==> config.mk <==
export PLATFORM = asap7
export DESIGN_NAME = rvfi_retire_comparator_flat
export DESIGN_NICKNAME = d
export VERILOG_FILES = /design/src/rtl/rvfi_cmp_pkg.sv /design/src/rtl/rvfi_retire_comparator_if.sv /design/src/rtl/rvfi_cmp_fifo.sv /design/src/rtl/rvfi_retire_comparator.sv /design/src/flat_wrapper.sv
export SDC_FILE = /design/constraint.sdc
export NUM_CORES = 2
export LEC_CHECK = 0
export ABC_AREA = 1
export ABC_CLOCK_PERIOD_IN_PS = 2210
export BUFFER_PORTS_ARGS = -buffer_cell BUFx2_ASAP7_75t_R
export CAP_MARGIN = 10
export CORE_MARGIN = 1
export CORE_UTILIZATION = 60
export CORNER = WC
export DETAILED_ROUTE_END_ITERATION = 12
export PLACE_DENSITY_LB_ADDON = 0.15
export RECOVER_POWER = 25
export SLEW_MARGIN = 25
export SYNTH_ARGS = -nofsm -noshare
export SYNTH_HDL_FRONTEND = slang
export SYNTH_SLANG_ARGS = --single-unit
==> constraint.sdc <==
# times in ps, capacitances in fF
create_clock -name clk_i -period 2210 [get_ports clk_i]
set_input_delay 0 -clock clk_i [delete_from_list [all_inputs] [get_ports clk_i]]
set_output_delay 0 -clock clk_i [all_outputs]
set_load 2 [all_outputs]
==> src/rtl/rvfi_cmp_pkg.sv <==
`default_nettype none
// ============================================================================
// Module      : rvfi_cmp_pkg
// Description : Shared types for the RVFI retirement comparator.
//               - rvfi_cmp_t   : the retirement fields compared per instruction
//               - c_MASK_*     : bit positions inside mismatch_mask_o
//               - cmp_state_e  : comparator run/halt state
// Revision    : 1.0 - initial release
// ============================================================================
package rvfi_cmp_pkg;

    // Data width of the packet fields. The comparator's XLEN parameter must
    // match this value.
    localparam int unsigned c_RVFI_XLEN   = 32;
    localparam int unsigned c_RVFI_MASK_W = c_RVFI_XLEN / 8;

    typedef struct packed {
        logic [63:0]                order;
        logic [31:0]                insn;
        logic                       trap;
        logic [c_RVFI_XLEN-1:0]     pc_rdata;
        logic [c_RVFI_XLEN-1:0]     pc_wdata;
        logic [4:0]                 rd1_addr;
        logic [c_RVFI_XLEN-1:0]     rd1_wdata;
        logic [c_RVFI_XLEN-1:0]     mem_addr;
        logic [c_RVFI_MASK_W-1:0]   mem_rmask;
        logic [c_RVFI_MASK_W-1:0]   mem_wmask;
        logic [c_RVFI_XLEN-1:0]     mem_rdata;
        logic [c_RVFI_XLEN-1:0]     mem_wdata;
    } rvfi_cmp_t;

    // Bit positions in the per-field mismatch mask
    localparam int unsigned c_MASK_ORDER     = 0;
    localparam int unsigned c_MASK_INSN      = 1;
    localparam int unsigned c_MASK_TRAP      = 2;
    localparam int unsigned c_MASK_PC_RDATA  = 3;
    localparam int unsigned c_MASK_PC_WDATA  = 4;
    localparam int unsigned c_MASK_RD1_ADDR  = 5;
    localparam int unsigned c_MASK_RD1_WDATA = 6;
    localparam int unsigned c_MASK_MEM       = 7;
    localparam int unsigned c_MASK_W         = 8;

    typedef enum logic [0:0] {
        RUN  = 1'b0,
        HALT = 1'b1
    } cmp_state_e;

endpackage
`default_nettype wire

==> src/rtl/rvfi_retire_comparator_if.sv <==
`default_nettype none
// ============================================================================
// Module      : rvfi_retire_comparator_if
// Description : Bundle of the two retirement streams and the comparison
//               result/status signals of rvfi_retire_comparator.
//               slave  : the comparator (consumes streams, drives results)
//               master : the stream source / result observer
// Ports       : dut_valid_i/dut_pkt_i, ref_valid_i/ref_pkt_i (streams);
//               cmp_valid_o, mismatch_o, mismatch_mask_o, cmp_order_o,
//               match_cnt_o, mismatch_cnt_o, overflow_o, halted_o (results)
// Revision    : 1.0 - initial release
// ============================================================================
interface rvfi_retire_comparator_if #(
    parameter int unsigned CNT_W = 32
);
    import rvfi_cmp_pkg::*;

    logic               dut_valid_i;
    rvfi_cmp_t          dut_pkt_i;
    logic               ref_valid_i;
    rvfi_cmp_t          ref_pkt_i;
    logic               cmp_valid_o;
    logic               mismatch_o;
    logic [7:0]         mismatch_mask_o;
    logic [63:0]        cmp_order_o;
    logic [CNT_W-1:0]   match_cnt_o;
    logic [CNT_W-1:0]   mismatch_cnt_o;
    logic               overflow_o;
    logic               halted_o;

    modport slave (
        input  dut_valid_i, dut_pkt_i, ref_valid_i, ref_pkt_i,
        output cmp_valid_o, mismatch_o, mismatch_mask_o, cmp_order_o,
               match_cnt_o, mismatch_cnt_o, overflow_o, halted_o
    );

    modport master (
        output dut_valid_i, dut_pkt_i, ref_valid_i, ref_pkt_i,
        input  cmp_valid_o, mismatch_o, mismatch_mask_o, cmp_order_o,
               match_cnt_o, mismatch_cnt_o, overflow_o, halted_o
    );

endinterface
`default_nettype wire

==> src/rtl/rvfi_cmp_fifo.sv <==
`default_nettype none
// ============================================================================
// Module      : rvfi_cmp_fifo
// Description : Synchronous in-order FIFO of rvfi_cmp_t packets. Pointers
//               carry one extra wrap bit so full and empty are distinguished
//               without a separate occupancy counter. A push while full is
//               accepted only when a pop happens in the same cycle; otherwise
//               it is ignored (the caller flags the overflow).
// Ports       : clk_i, rst_ni (async, active-low)
//               i_push/i_data  : write strobe and packet
//               i_pop/o_data   : read strobe and head packet (show-ahead)
//               o_full/o_empty : status flags
// Revision    : 1.0 - initial release
// ============================================================================
module rvfi_cmp_fifo
    import rvfi_cmp_pkg::*;
#(
    parameter int unsigned DEPTH = 4
) (
    input  logic        clk_i,
    input  logic        rst_ni,
    input  logic        i_push,
    input  rvfi_cmp_t   i_data,
    input  logic        i_pop,
    output rvfi_cmp_t   o_data,
    output logic        o_full,
    output logic        o_empty
);

    localparam int unsigned c_AW = $clog2(DEPTH);

    logic [c_AW:0]  r_wptr;
    logic [c_AW:0]  r_rptr;
    rvfi_cmp_t      r_mem [DEPTH];
    logic           w_wr;
    logic           w_rd;

    assign o_empty = (r_wptr == r_rptr);
    assign o_full  = (r_wptr[c_AW] != r_rptr[c_AW]) &&
                     (r_wptr[c_AW-1:0] == r_rptr[c_AW-1:0]);
    assign w_rd    = i_pop && !o_empty;
    // When full, the slot being written is the one being read this cycle;
    // the head is read combinationally before the edge, so this is safe.
    assign w_wr    = i_push && (!o_full || w_rd);
    assign o_data  = r_mem[r_rptr[c_AW-1:0]];

    always_ff @(posedge clk_i or negedge rst_ni) begin
        if (!rst_ni) begin
            r_wptr <= '0;
            r_rptr <= '0;
        end else begin
            if (w_wr) r_wptr <= r_wptr + (c_AW+1)'(1);
            if (w_rd) r_rptr <= r_rptr + (c_AW+1)'(1);
        end
    end

    // Storage needs no reset: occupancy is defined entirely by the pointers.
    always_ff @(posedge clk_i) begin
        if (w_wr) r_mem[r_wptr[c_AW-1:0]] <= i_data;
    end

endmodule
`default_nettype wire

==> src/rtl/rvfi_retire_comparator.sv <==
`default_nettype none
// ============================================================================
// Module      : rvfi_retire_comparator
// Description : Buffers the DUT and ISS retirement streams in two in-order
//               FIFOs, pops them pairwise, compares field by field and
//               reports a registered result plus saturating match/mismatch
//               counters. Stops comparing (HALT) on FIFO overflow, and on
//               the first mismatch when HALT_ON_MISMATCH is set.
// Ports       : clk_i, rst_ni (async, active-low)
//               bus (slave)  : stream inputs and result outputs, see
//                              rvfi_retire_comparator_if
// Revision    : 1.0 - initial release
// ============================================================================
module rvfi_retire_comparator
    import rvfi_cmp_pkg::*;
#(
    parameter int unsigned XLEN             = c_RVFI_XLEN,
    parameter int unsigned DEPTH            = 4,
    parameter bit          HALT_ON_MISMATCH = 1'b1,
    parameter int unsigned CNT_W            = 32
) (
    input  logic                        clk_i,
    input  logic                        rst_ni,
    rvfi_retire_comparator_if.slave     bus
);

    rvfi_cmp_t              w_dut_head;
    rvfi_cmp_t              w_ref_head;
    logic                   w_dut_full;
    logic                   w_dut_empty;
    logic                   w_ref_full;
    logic                   w_ref_empty;

    cmp_state_e             r_state;
    cmp_state_e             w_state_nxt;
    logic                   w_pop;
    logic                   w_ovf_evt;
    logic [c_MASK_W-1:0]    w_mask;

    logic                   r_cmp_valid;
    logic                   r_mismatch;
    logic [c_MASK_W-1:0]    r_mask;
    logic [63:0]            r_order;
    logic [CNT_W-1:0]       r_match_cnt;
    logic [CNT_W-1:0]       r_mismatch_cnt;
    logic                   r_overflow;

    rvfi_cmp_fifo #(.DEPTH(DEPTH)) u_dut_fifo (
        .clk_i   (clk_i),
        .rst_ni  (rst_ni),
        .i_push  (bus.dut_valid_i),
        .i_data  (bus.dut_pkt_i),
        .i_pop   (w_pop),
        .o_data  (w_dut_head),
        .o_full  (w_dut_full),
        .o_empty (w_dut_empty)
    );

    rvfi_cmp_fifo #(.DEPTH(DEPTH)) u_ref_fifo (
        .clk_i   (clk_i),
        .rst_ni  (rst_ni),
        .i_push  (bus.ref_valid_i),
        .i_data  (bus.ref_pkt_i),
        .i_pop   (w_pop),
        .o_data  (w_ref_head),
        .o_full  (w_ref_full),
        .o_empty (w_ref_empty)
    );

    // Field comparison of the two FIFO heads. Register and memory data
    // checks are gated by the DUT's view of what is architecturally valid.
    always_comb begin
        w_mask = '0;
        w_mask[c_MASK_ORDER]     = (w_dut_head.order    != w_ref_head.order);
        w_mask[c_MASK_INSN]      = (w_dut_head.insn     != w_ref_head.insn);
        w_mask[c_MASK_TRAP]      = (w_dut_head.trap     != w_ref_head.trap);
        w_mask[c_MASK_PC_RDATA]  = (w_dut_head.pc_rdata != w_ref_head.pc_rdata);
        w_mask[c_MASK_PC_WDATA]  = (w_dut_head.pc_wdata != w_ref_head.pc_wdata);
        w_mask[c_MASK_RD1_ADDR]  = (w_dut_head.rd1_addr != w_ref_head.rd1_addr);
        w_mask[c_MASK_RD1_WDATA] = (w_dut_head.rd1_addr != 5'd0) &&
                                   (w_dut_head.rd1_wdata != w_ref_head.rd1_wdata);
        w_mask[c_MASK_MEM]       = (w_dut_head.mem_addr  != w_ref_head.mem_addr)  ||
                                   (w_dut_head.mem_rmask != w_ref_head.mem_rmask) ||
                                   (w_dut_head.mem_wmask != w_ref_head.mem_wmask);
        for (int b = 0; b < XLEN/8; b++) begin
            if (w_dut_head.mem_rmask[b] &&
                (w_dut_head.mem_rdata[8*b +: 8] != w_ref_head.mem_rdata[8*b +: 8]))
                w_mask[c_MASK_MEM] = 1'b1;
            if (w_dut_head.mem_wmask[b] &&
                (w_dut_head.mem_wdata[8*b +: 8] != w_ref_head.mem_wdata[8*b +: 8]))
                w_mask[c_MASK_MEM] = 1'b1;
        end
    end

    always_ff @(posedge clk_i or negedge rst_ni) begin
        if (!rst_ni) r_state <= RUN;
        else         r_state <= w_state_nxt;
    end

    always_comb begin
        w_state_nxt = r_state;
        w_pop       = 1'b0;
        case (r_state)
            RUN:     w_pop = !w_dut_empty && !w_ref_empty;
            default: w_pop = 1'b0;
        endcase
        // A pop frees a slot on both sides, so a same-cycle push is legal.
        w_ovf_evt = !w_pop && ((bus.dut_valid_i && w_dut_full) ||
                               (bus.ref_valid_i && w_ref_full));
        if (r_state == RUN) begin
            if (w_ovf_evt || (w_pop && HALT_ON_MISMATCH && (|w_mask)))
                w_state_nxt = HALT;
        end
    end

    always_ff @(posedge clk_i or negedge rst_ni) begin
        if (!rst_ni) begin
            r_cmp_valid    <= 1'b0;
            r_mismatch     <= 1'b0;
            r_mask         <= '0;
            r_order        <= '0;
            r_match_cnt    <= '0;
            r_mismatch_cnt <= '0;
            r_overflow     <= 1'b0;
        end else begin
            r_cmp_valid <= w_pop;
            if (w_pop) begin
                r_mismatch <= |w_mask;
                r_mask     <= w_mask;
                r_order    <= w_dut_head.order;
                if (|w_mask) begin
                    if (r_mismatch_cnt != '1) r_mismatch_cnt <= r_mismatch_cnt + CNT_W'(1);
                end else begin
                    if (r_match_cnt != '1) r_match_cnt <= r_match_cnt + CNT_W'(1);
                end
            end
            if (w_ovf_evt) r_overflow <= 1'b1;
        end
    end

    assign bus.cmp_valid_o     = r_cmp_valid;
    assign bus.mismatch_o      = r_mismatch;
    assign bus.mismatch_mask_o = r_mask;
    assign bus.cmp_order_o     = r_order;
    assign bus.match_cnt_o     = r_match_cnt;
    assign bus.mismatch_cnt_o  = r_mismatch_cnt;
    assign bus.overflow_o      = r_overflow;
    assign bus.halted_o        = (r_state == HALT);

endmodule
`default_nettype wire

==> src/flat_wrapper.sv <==
// flat-port wrapper written by rule: the top's interface ports become plain ports
module rvfi_retire_comparator_flat import rvfi_cmp_pkg::*;
#(
    parameter int unsigned XLEN             = c_RVFI_XLEN,
    parameter int unsigned DEPTH            = 4,
    parameter bit          HALT_ON_MISMATCH = 1'b1,
    parameter int unsigned CNT_W            = 32
)
  (clk_i, rst_ni, bus_dut_valid_i, bus_dut_pkt_i, bus_ref_valid_i, bus_ref_pkt_i, bus_cmp_valid_o, bus_mismatch_o, bus_mismatch_mask_o, bus_cmp_order_o, bus_match_cnt_o, bus_mismatch_cnt_o, bus_overflow_o, bus_halted_o);
  rvfi_retire_comparator_if #(.CNT_W(CNT_W)) bus_i ();
  input  logic clk_i;
  input  logic rst_ni;
  input wire logic [$bits(bus_i.dut_valid_i)-1:0] bus_dut_valid_i;
  input wire logic [$bits(bus_i.dut_pkt_i)-1:0] bus_dut_pkt_i;
  input wire logic [$bits(bus_i.ref_valid_i)-1:0] bus_ref_valid_i;
  input wire logic [$bits(bus_i.ref_pkt_i)-1:0] bus_ref_pkt_i;
  output wire logic [$bits(bus_i.cmp_valid_o)-1:0] bus_cmp_valid_o;
  output wire logic [$bits(bus_i.mismatch_o)-1:0] bus_mismatch_o;
  output wire logic [$bits(bus_i.mismatch_mask_o)-1:0] bus_mismatch_mask_o;
  output wire logic [$bits(bus_i.cmp_order_o)-1:0] bus_cmp_order_o;
  output wire logic [$bits(bus_i.match_cnt_o)-1:0] bus_match_cnt_o;
  output wire logic [$bits(bus_i.mismatch_cnt_o)-1:0] bus_mismatch_cnt_o;
  output wire logic [$bits(bus_i.overflow_o)-1:0] bus_overflow_o;
  output wire logic [$bits(bus_i.halted_o)-1:0] bus_halted_o;
  assign bus_i.dut_valid_i = bus_dut_valid_i;
  assign bus_i.dut_pkt_i = bus_dut_pkt_i;
  assign bus_i.ref_valid_i = bus_ref_valid_i;
  assign bus_i.ref_pkt_i = bus_ref_pkt_i;
  assign bus_cmp_valid_o = bus_i.cmp_valid_o;
  assign bus_mismatch_o = bus_i.mismatch_o;
  assign bus_mismatch_mask_o = bus_i.mismatch_mask_o;
  assign bus_cmp_order_o = bus_i.cmp_order_o;
  assign bus_match_cnt_o = bus_i.match_cnt_o;
  assign bus_mismatch_cnt_o = bus_i.mismatch_cnt_o;
  assign bus_overflow_o = bus_i.overflow_o;
  assign bus_halted_o = bus_i.halted_o;
  rvfi_retire_comparator #(.XLEN(XLEN), .DEPTH(DEPTH), .HALT_ON_MISMATCH(HALT_ON_MISMATCH), .CNT_W(CNT_W)) u_core (.clk_i(clk_i), .rst_ni(rst_ni), .bus(bus_i));
endmodule
==> results.json <==
{
  "drive_gt1_share_pct": 35.6,
  "period_minus_slack_ps": 1541,
  "grt_usage_pct": 17.3,
  "drt_pre_antenna_iters": 5,
  "die_h_um": 57.3,
  "dp_hpwl_mm": 32.7,
  "synth_ff_type": "DFFHQNx1",
  "num_vias": 144021,
  "period_share_pct": 69.7,
  "pre_cts_ws_ps": 718,
  "drc": 0,
  "initial_core_util_pct": 60.3,
  "syn_to_final_growth_pct": 23.1,
  "cp-start-kind": "flip-flop",
  "root_buffer": "BUFx16f",
  "gp_congestion": 0.600,
  "min_path_type": "primary input to flip-flop",
  "die_w_um": 57.3,
  "final-max-slew-violation-count": 757,
  "syn_inst": 14508,
  "max_slew_margin_pct": -84.4,
  "rsz0062_at_grt": "no",
  "final_nets": 19547,
  "fin_area_um2": 2260,
  "path_clk_slew_ps": 22,
  "ios": 748,
  "hold_viol": 0,
  "final_core_util_pct": 74.2,
  "drt-initial-drc-count": 2742,
  "netlist_top_cells_area": "DFFHQNx1 (38%), NOR2x1 (16%), AO21x1 (10%), NAND2x1 (7.4%), OAI21x1 (4.6%)",
  "cts_tree": "done",
  "synth_seq_cells": 2568,
  "fmax_mhz": 649,
  "cp_data_arrival_time_ps": 1684,
  "cp-end-kind": "flip-flop",
  "tns_ps": 0,
  "clk_latency_ps": 173,
  "avgViaCountPerCell": 7.32,
  "synth_warnings": 1,
  "cts_made_buffers": 147,
  "vdd_drop_max_v": 0.00128,
  "synth_commonest_cells": "NOR2x1 (3300), DFFHQNx1 (2416), AO21x1 (2166)",
  "total_leakage_power_uw": 27.2,
  "synth.distinct_cells": 41,
  "antenna_left": 0,
  "wire_per_inst_um": 2.56,
  "finalSetupViolations": 0,
  "seq_area_frac_synth_pct": 41.6,
  "fin_skew_ps": 19.8,
  "cts_sinks": 2568,
  "diodes": 0,
  "cp.required_ps": 2353,
  "io_buffers": 747,
  "place_area_um2": 1860,
  "yosysTopAreaCellShare_pct": 38.4,
  "whs_ps": 6.61,
  "grt_pass1_wl_mm": 71.9,
  "timing.rr.start": "u_core.u_ref_fifo.r_rptr[1]",
  "synth.most_common_cell": "NOR2x1",
  "reg2reg_depth": 18,
  "reg2reg_slack_ps": 669,
  "coreArea_um2": 3040,
  "p_per_area_nw_per_um2": 2580,
  "status": "complete, but fails checks",
  "clk_path_buf_depth": 4,
  "crit_fanout": 50,
  "async_reset_ff_share_pct": 5.92,
  "worst_pin_slew_ps": 590,
  "wirelength_mm": 50.3,
  "std_cell_rows": 204,
  "overflow": 0,
  "hold_path_depth": 8,
  "timing.final.ws_setup_ps": 669,
  "yosysTopAreaCell": "DFFHQNx1",
  "h-tree-depth": 4,
  "grt_max_degree": 84,
  "synth_area_um2": 1830,
  "hold_end": "u_core.u_ref_fifo.r_mem[2][12]",
  "cap_violations": 0,
  "syn_avg_cell_area_um2": 0.126,
  "violations": "slew limit",
  "cts_setup_buffers": 0,
  "critical_path_class": "flip-flop to flip-flop",
  "worstReg2RegEnd": "u_core.u_ref_fifo.r_mem[1][218]",
  "worstHoldStart": "bus_ref_pkt_i[12]",
  "ctsHoldBuffers": 3106,
  "grt_pass1_vias": 125453,
  "dieArea_um2": 3280
}
[report_power, final]
group	total [uW]	switching [uW]	internal (uW)
Sequential	2360	332	2020
Clock	1030	395	631
Combinational	2440	1160	1260
Total	5830	1880	3920
[sequential cells by signal (all words and copies together), names as in the netlist, 3 cells and up]
register	flops
u_core.bus.cmp_order_o	64
u_core.u_dut_fifo.r_mem	1208
u_core.u_ref_fifo.r_rptr	3
u_core.u_ref_fifo.r_mem	1208
u_core.bus.match_cnt_o	32
u_core.u_dut_fifo.r_wptr	3
u_core.u_dut_fifo.r_rptr	3
u_core.u_ref_fifo.r_wptr	3
u_core.bus.mismatch_cnt_o	32
u_core.bus.mismatch_mask_o	8
[area by class of cell]
| type | instances | area, um2 |
|---|---|---|
| clock buffers | 226 | 78.7 |
| clock inverters | 37 | 3.76 |
| fillers | 14418 | 786 |
| inverters | 1221 | 54.4 |
| multi-input cells | 9771 | 940 |
| flip-flops and latches | 2568 | 762 |
| well taps | 614 | 17.9 |
| tie cells | 152 | 6.65 |
| repair buffers | 5078 | 393 |
[worst max path at each step]
stage,cells after the start,slack (ps),end,from
2_1_floorplan,18,1478,u_core.bus.match_cnt_o[10],u_core.u_dut_fifo.r_rptr[0]
3_3_place_gp,20,730,u_core.bus.mismatch_cnt_o[5],u_core.u_ref_fifo.r_rptr[0]
3_5_place_dp,20,718,u_core.bus.mismatch_cnt_o[5],u_core.u_ref_fifo.r_rptr[0]
4_1_cts,20,712,u_core.bus.mismatch_cnt_o[5],u_core.u_ref_fifo.r_rptr[0]
5_1_grt,18,657,u_core.u_ref_fifo.r_mem[1][218],u_core.u_ref_fifo.r_rptr[1]
6_report,18,669,u_core.u_ref_fifo.r_mem[1][218],u_core.u_ref_fifo.r_rptr[1]
[cells by family (layout without fill, tap and decap cells)]
kind of cell / Yosys count / after routing / share of synthesized area (%)
buf+inv: 2168 / 6562 / 7.18
compound gates: 3912 / 3912 / 21.5
xor+xnor: 422 / 422 / 3.69
other cells: 1 / 152 / 0.00239
flops: 2568 / 2568 / 41.6
simple gates: 5437 / 5437 / 26.1
[through the flow]
stage	power, uW	cells
CTS	5700	18626
floorplan	4230	14659
detailed placement	4510	15257
finish	5830	19667
global placement	4470	15245
global route	5980	19667
[cells in the final DEF (no fill, tap or decap), types with 4 or more instances in the layout]
cell	instances
NOR2x1	3301
NAND2x1	1560
BUFx12f	18
OA21x2	577
NAND3x1	14
INVx3	22
TIEHIx1	152
AOI21x1	168
BUFx5	72
OR3x1	6
NOR2x2	6
BUFx24	148
DFFASRHQNx1	152
BUFx2	4875
AND4x1	5
XNOR2x2	86
OAI21x1	727
BUFx4f	26
BUFx3	31
AND2x2	361
DFFHQNx1	2416
AOI211x1	54
INVx8	4
OAI22x1	90
AO21x1	2165
AND3x1	109
BUFx10	35
INVx1	1217
BUFx6f	29
BUFx16f	66
AOI22x1	125
OR2x2	64
INVx5	6
XOR2x2	335
[routing by layer]
| layer | global-route usage (%) | wire length, um | vias up |
|---|---|---|---|
| M1 | - | - | 54516 |
| M2 | 41.2 | 17400 | 77763 |
| M3 | 33.5 | 23400 | 10810 |
| M4 | 7.51 | 8260 | 917 |
| M5 | 2.72 | 1150 | 13 |
| M6 | 0 | 10 | 2 |
| M7 | 0 | 2 | - |
[critical path, cell delays in order, from the launching register on]
cell and delay [ps]:
DFFASRHQNx1 111, BUFx2 181, XNOR2x2 108, AND2x2 34, AO21x1 39, AO21x2 45
AO21x1 45, NOR2x1 145, NAND2x1 85, BUFx2 86, BUFx2 79, BUFx5 94
BUFx5 95, BUFx6f 76, BUFx16f 55, BUFx16f 47, NAND2x1 23, OA21x2 34
BUFx2 25
Power figures use the tool's default switching activity.
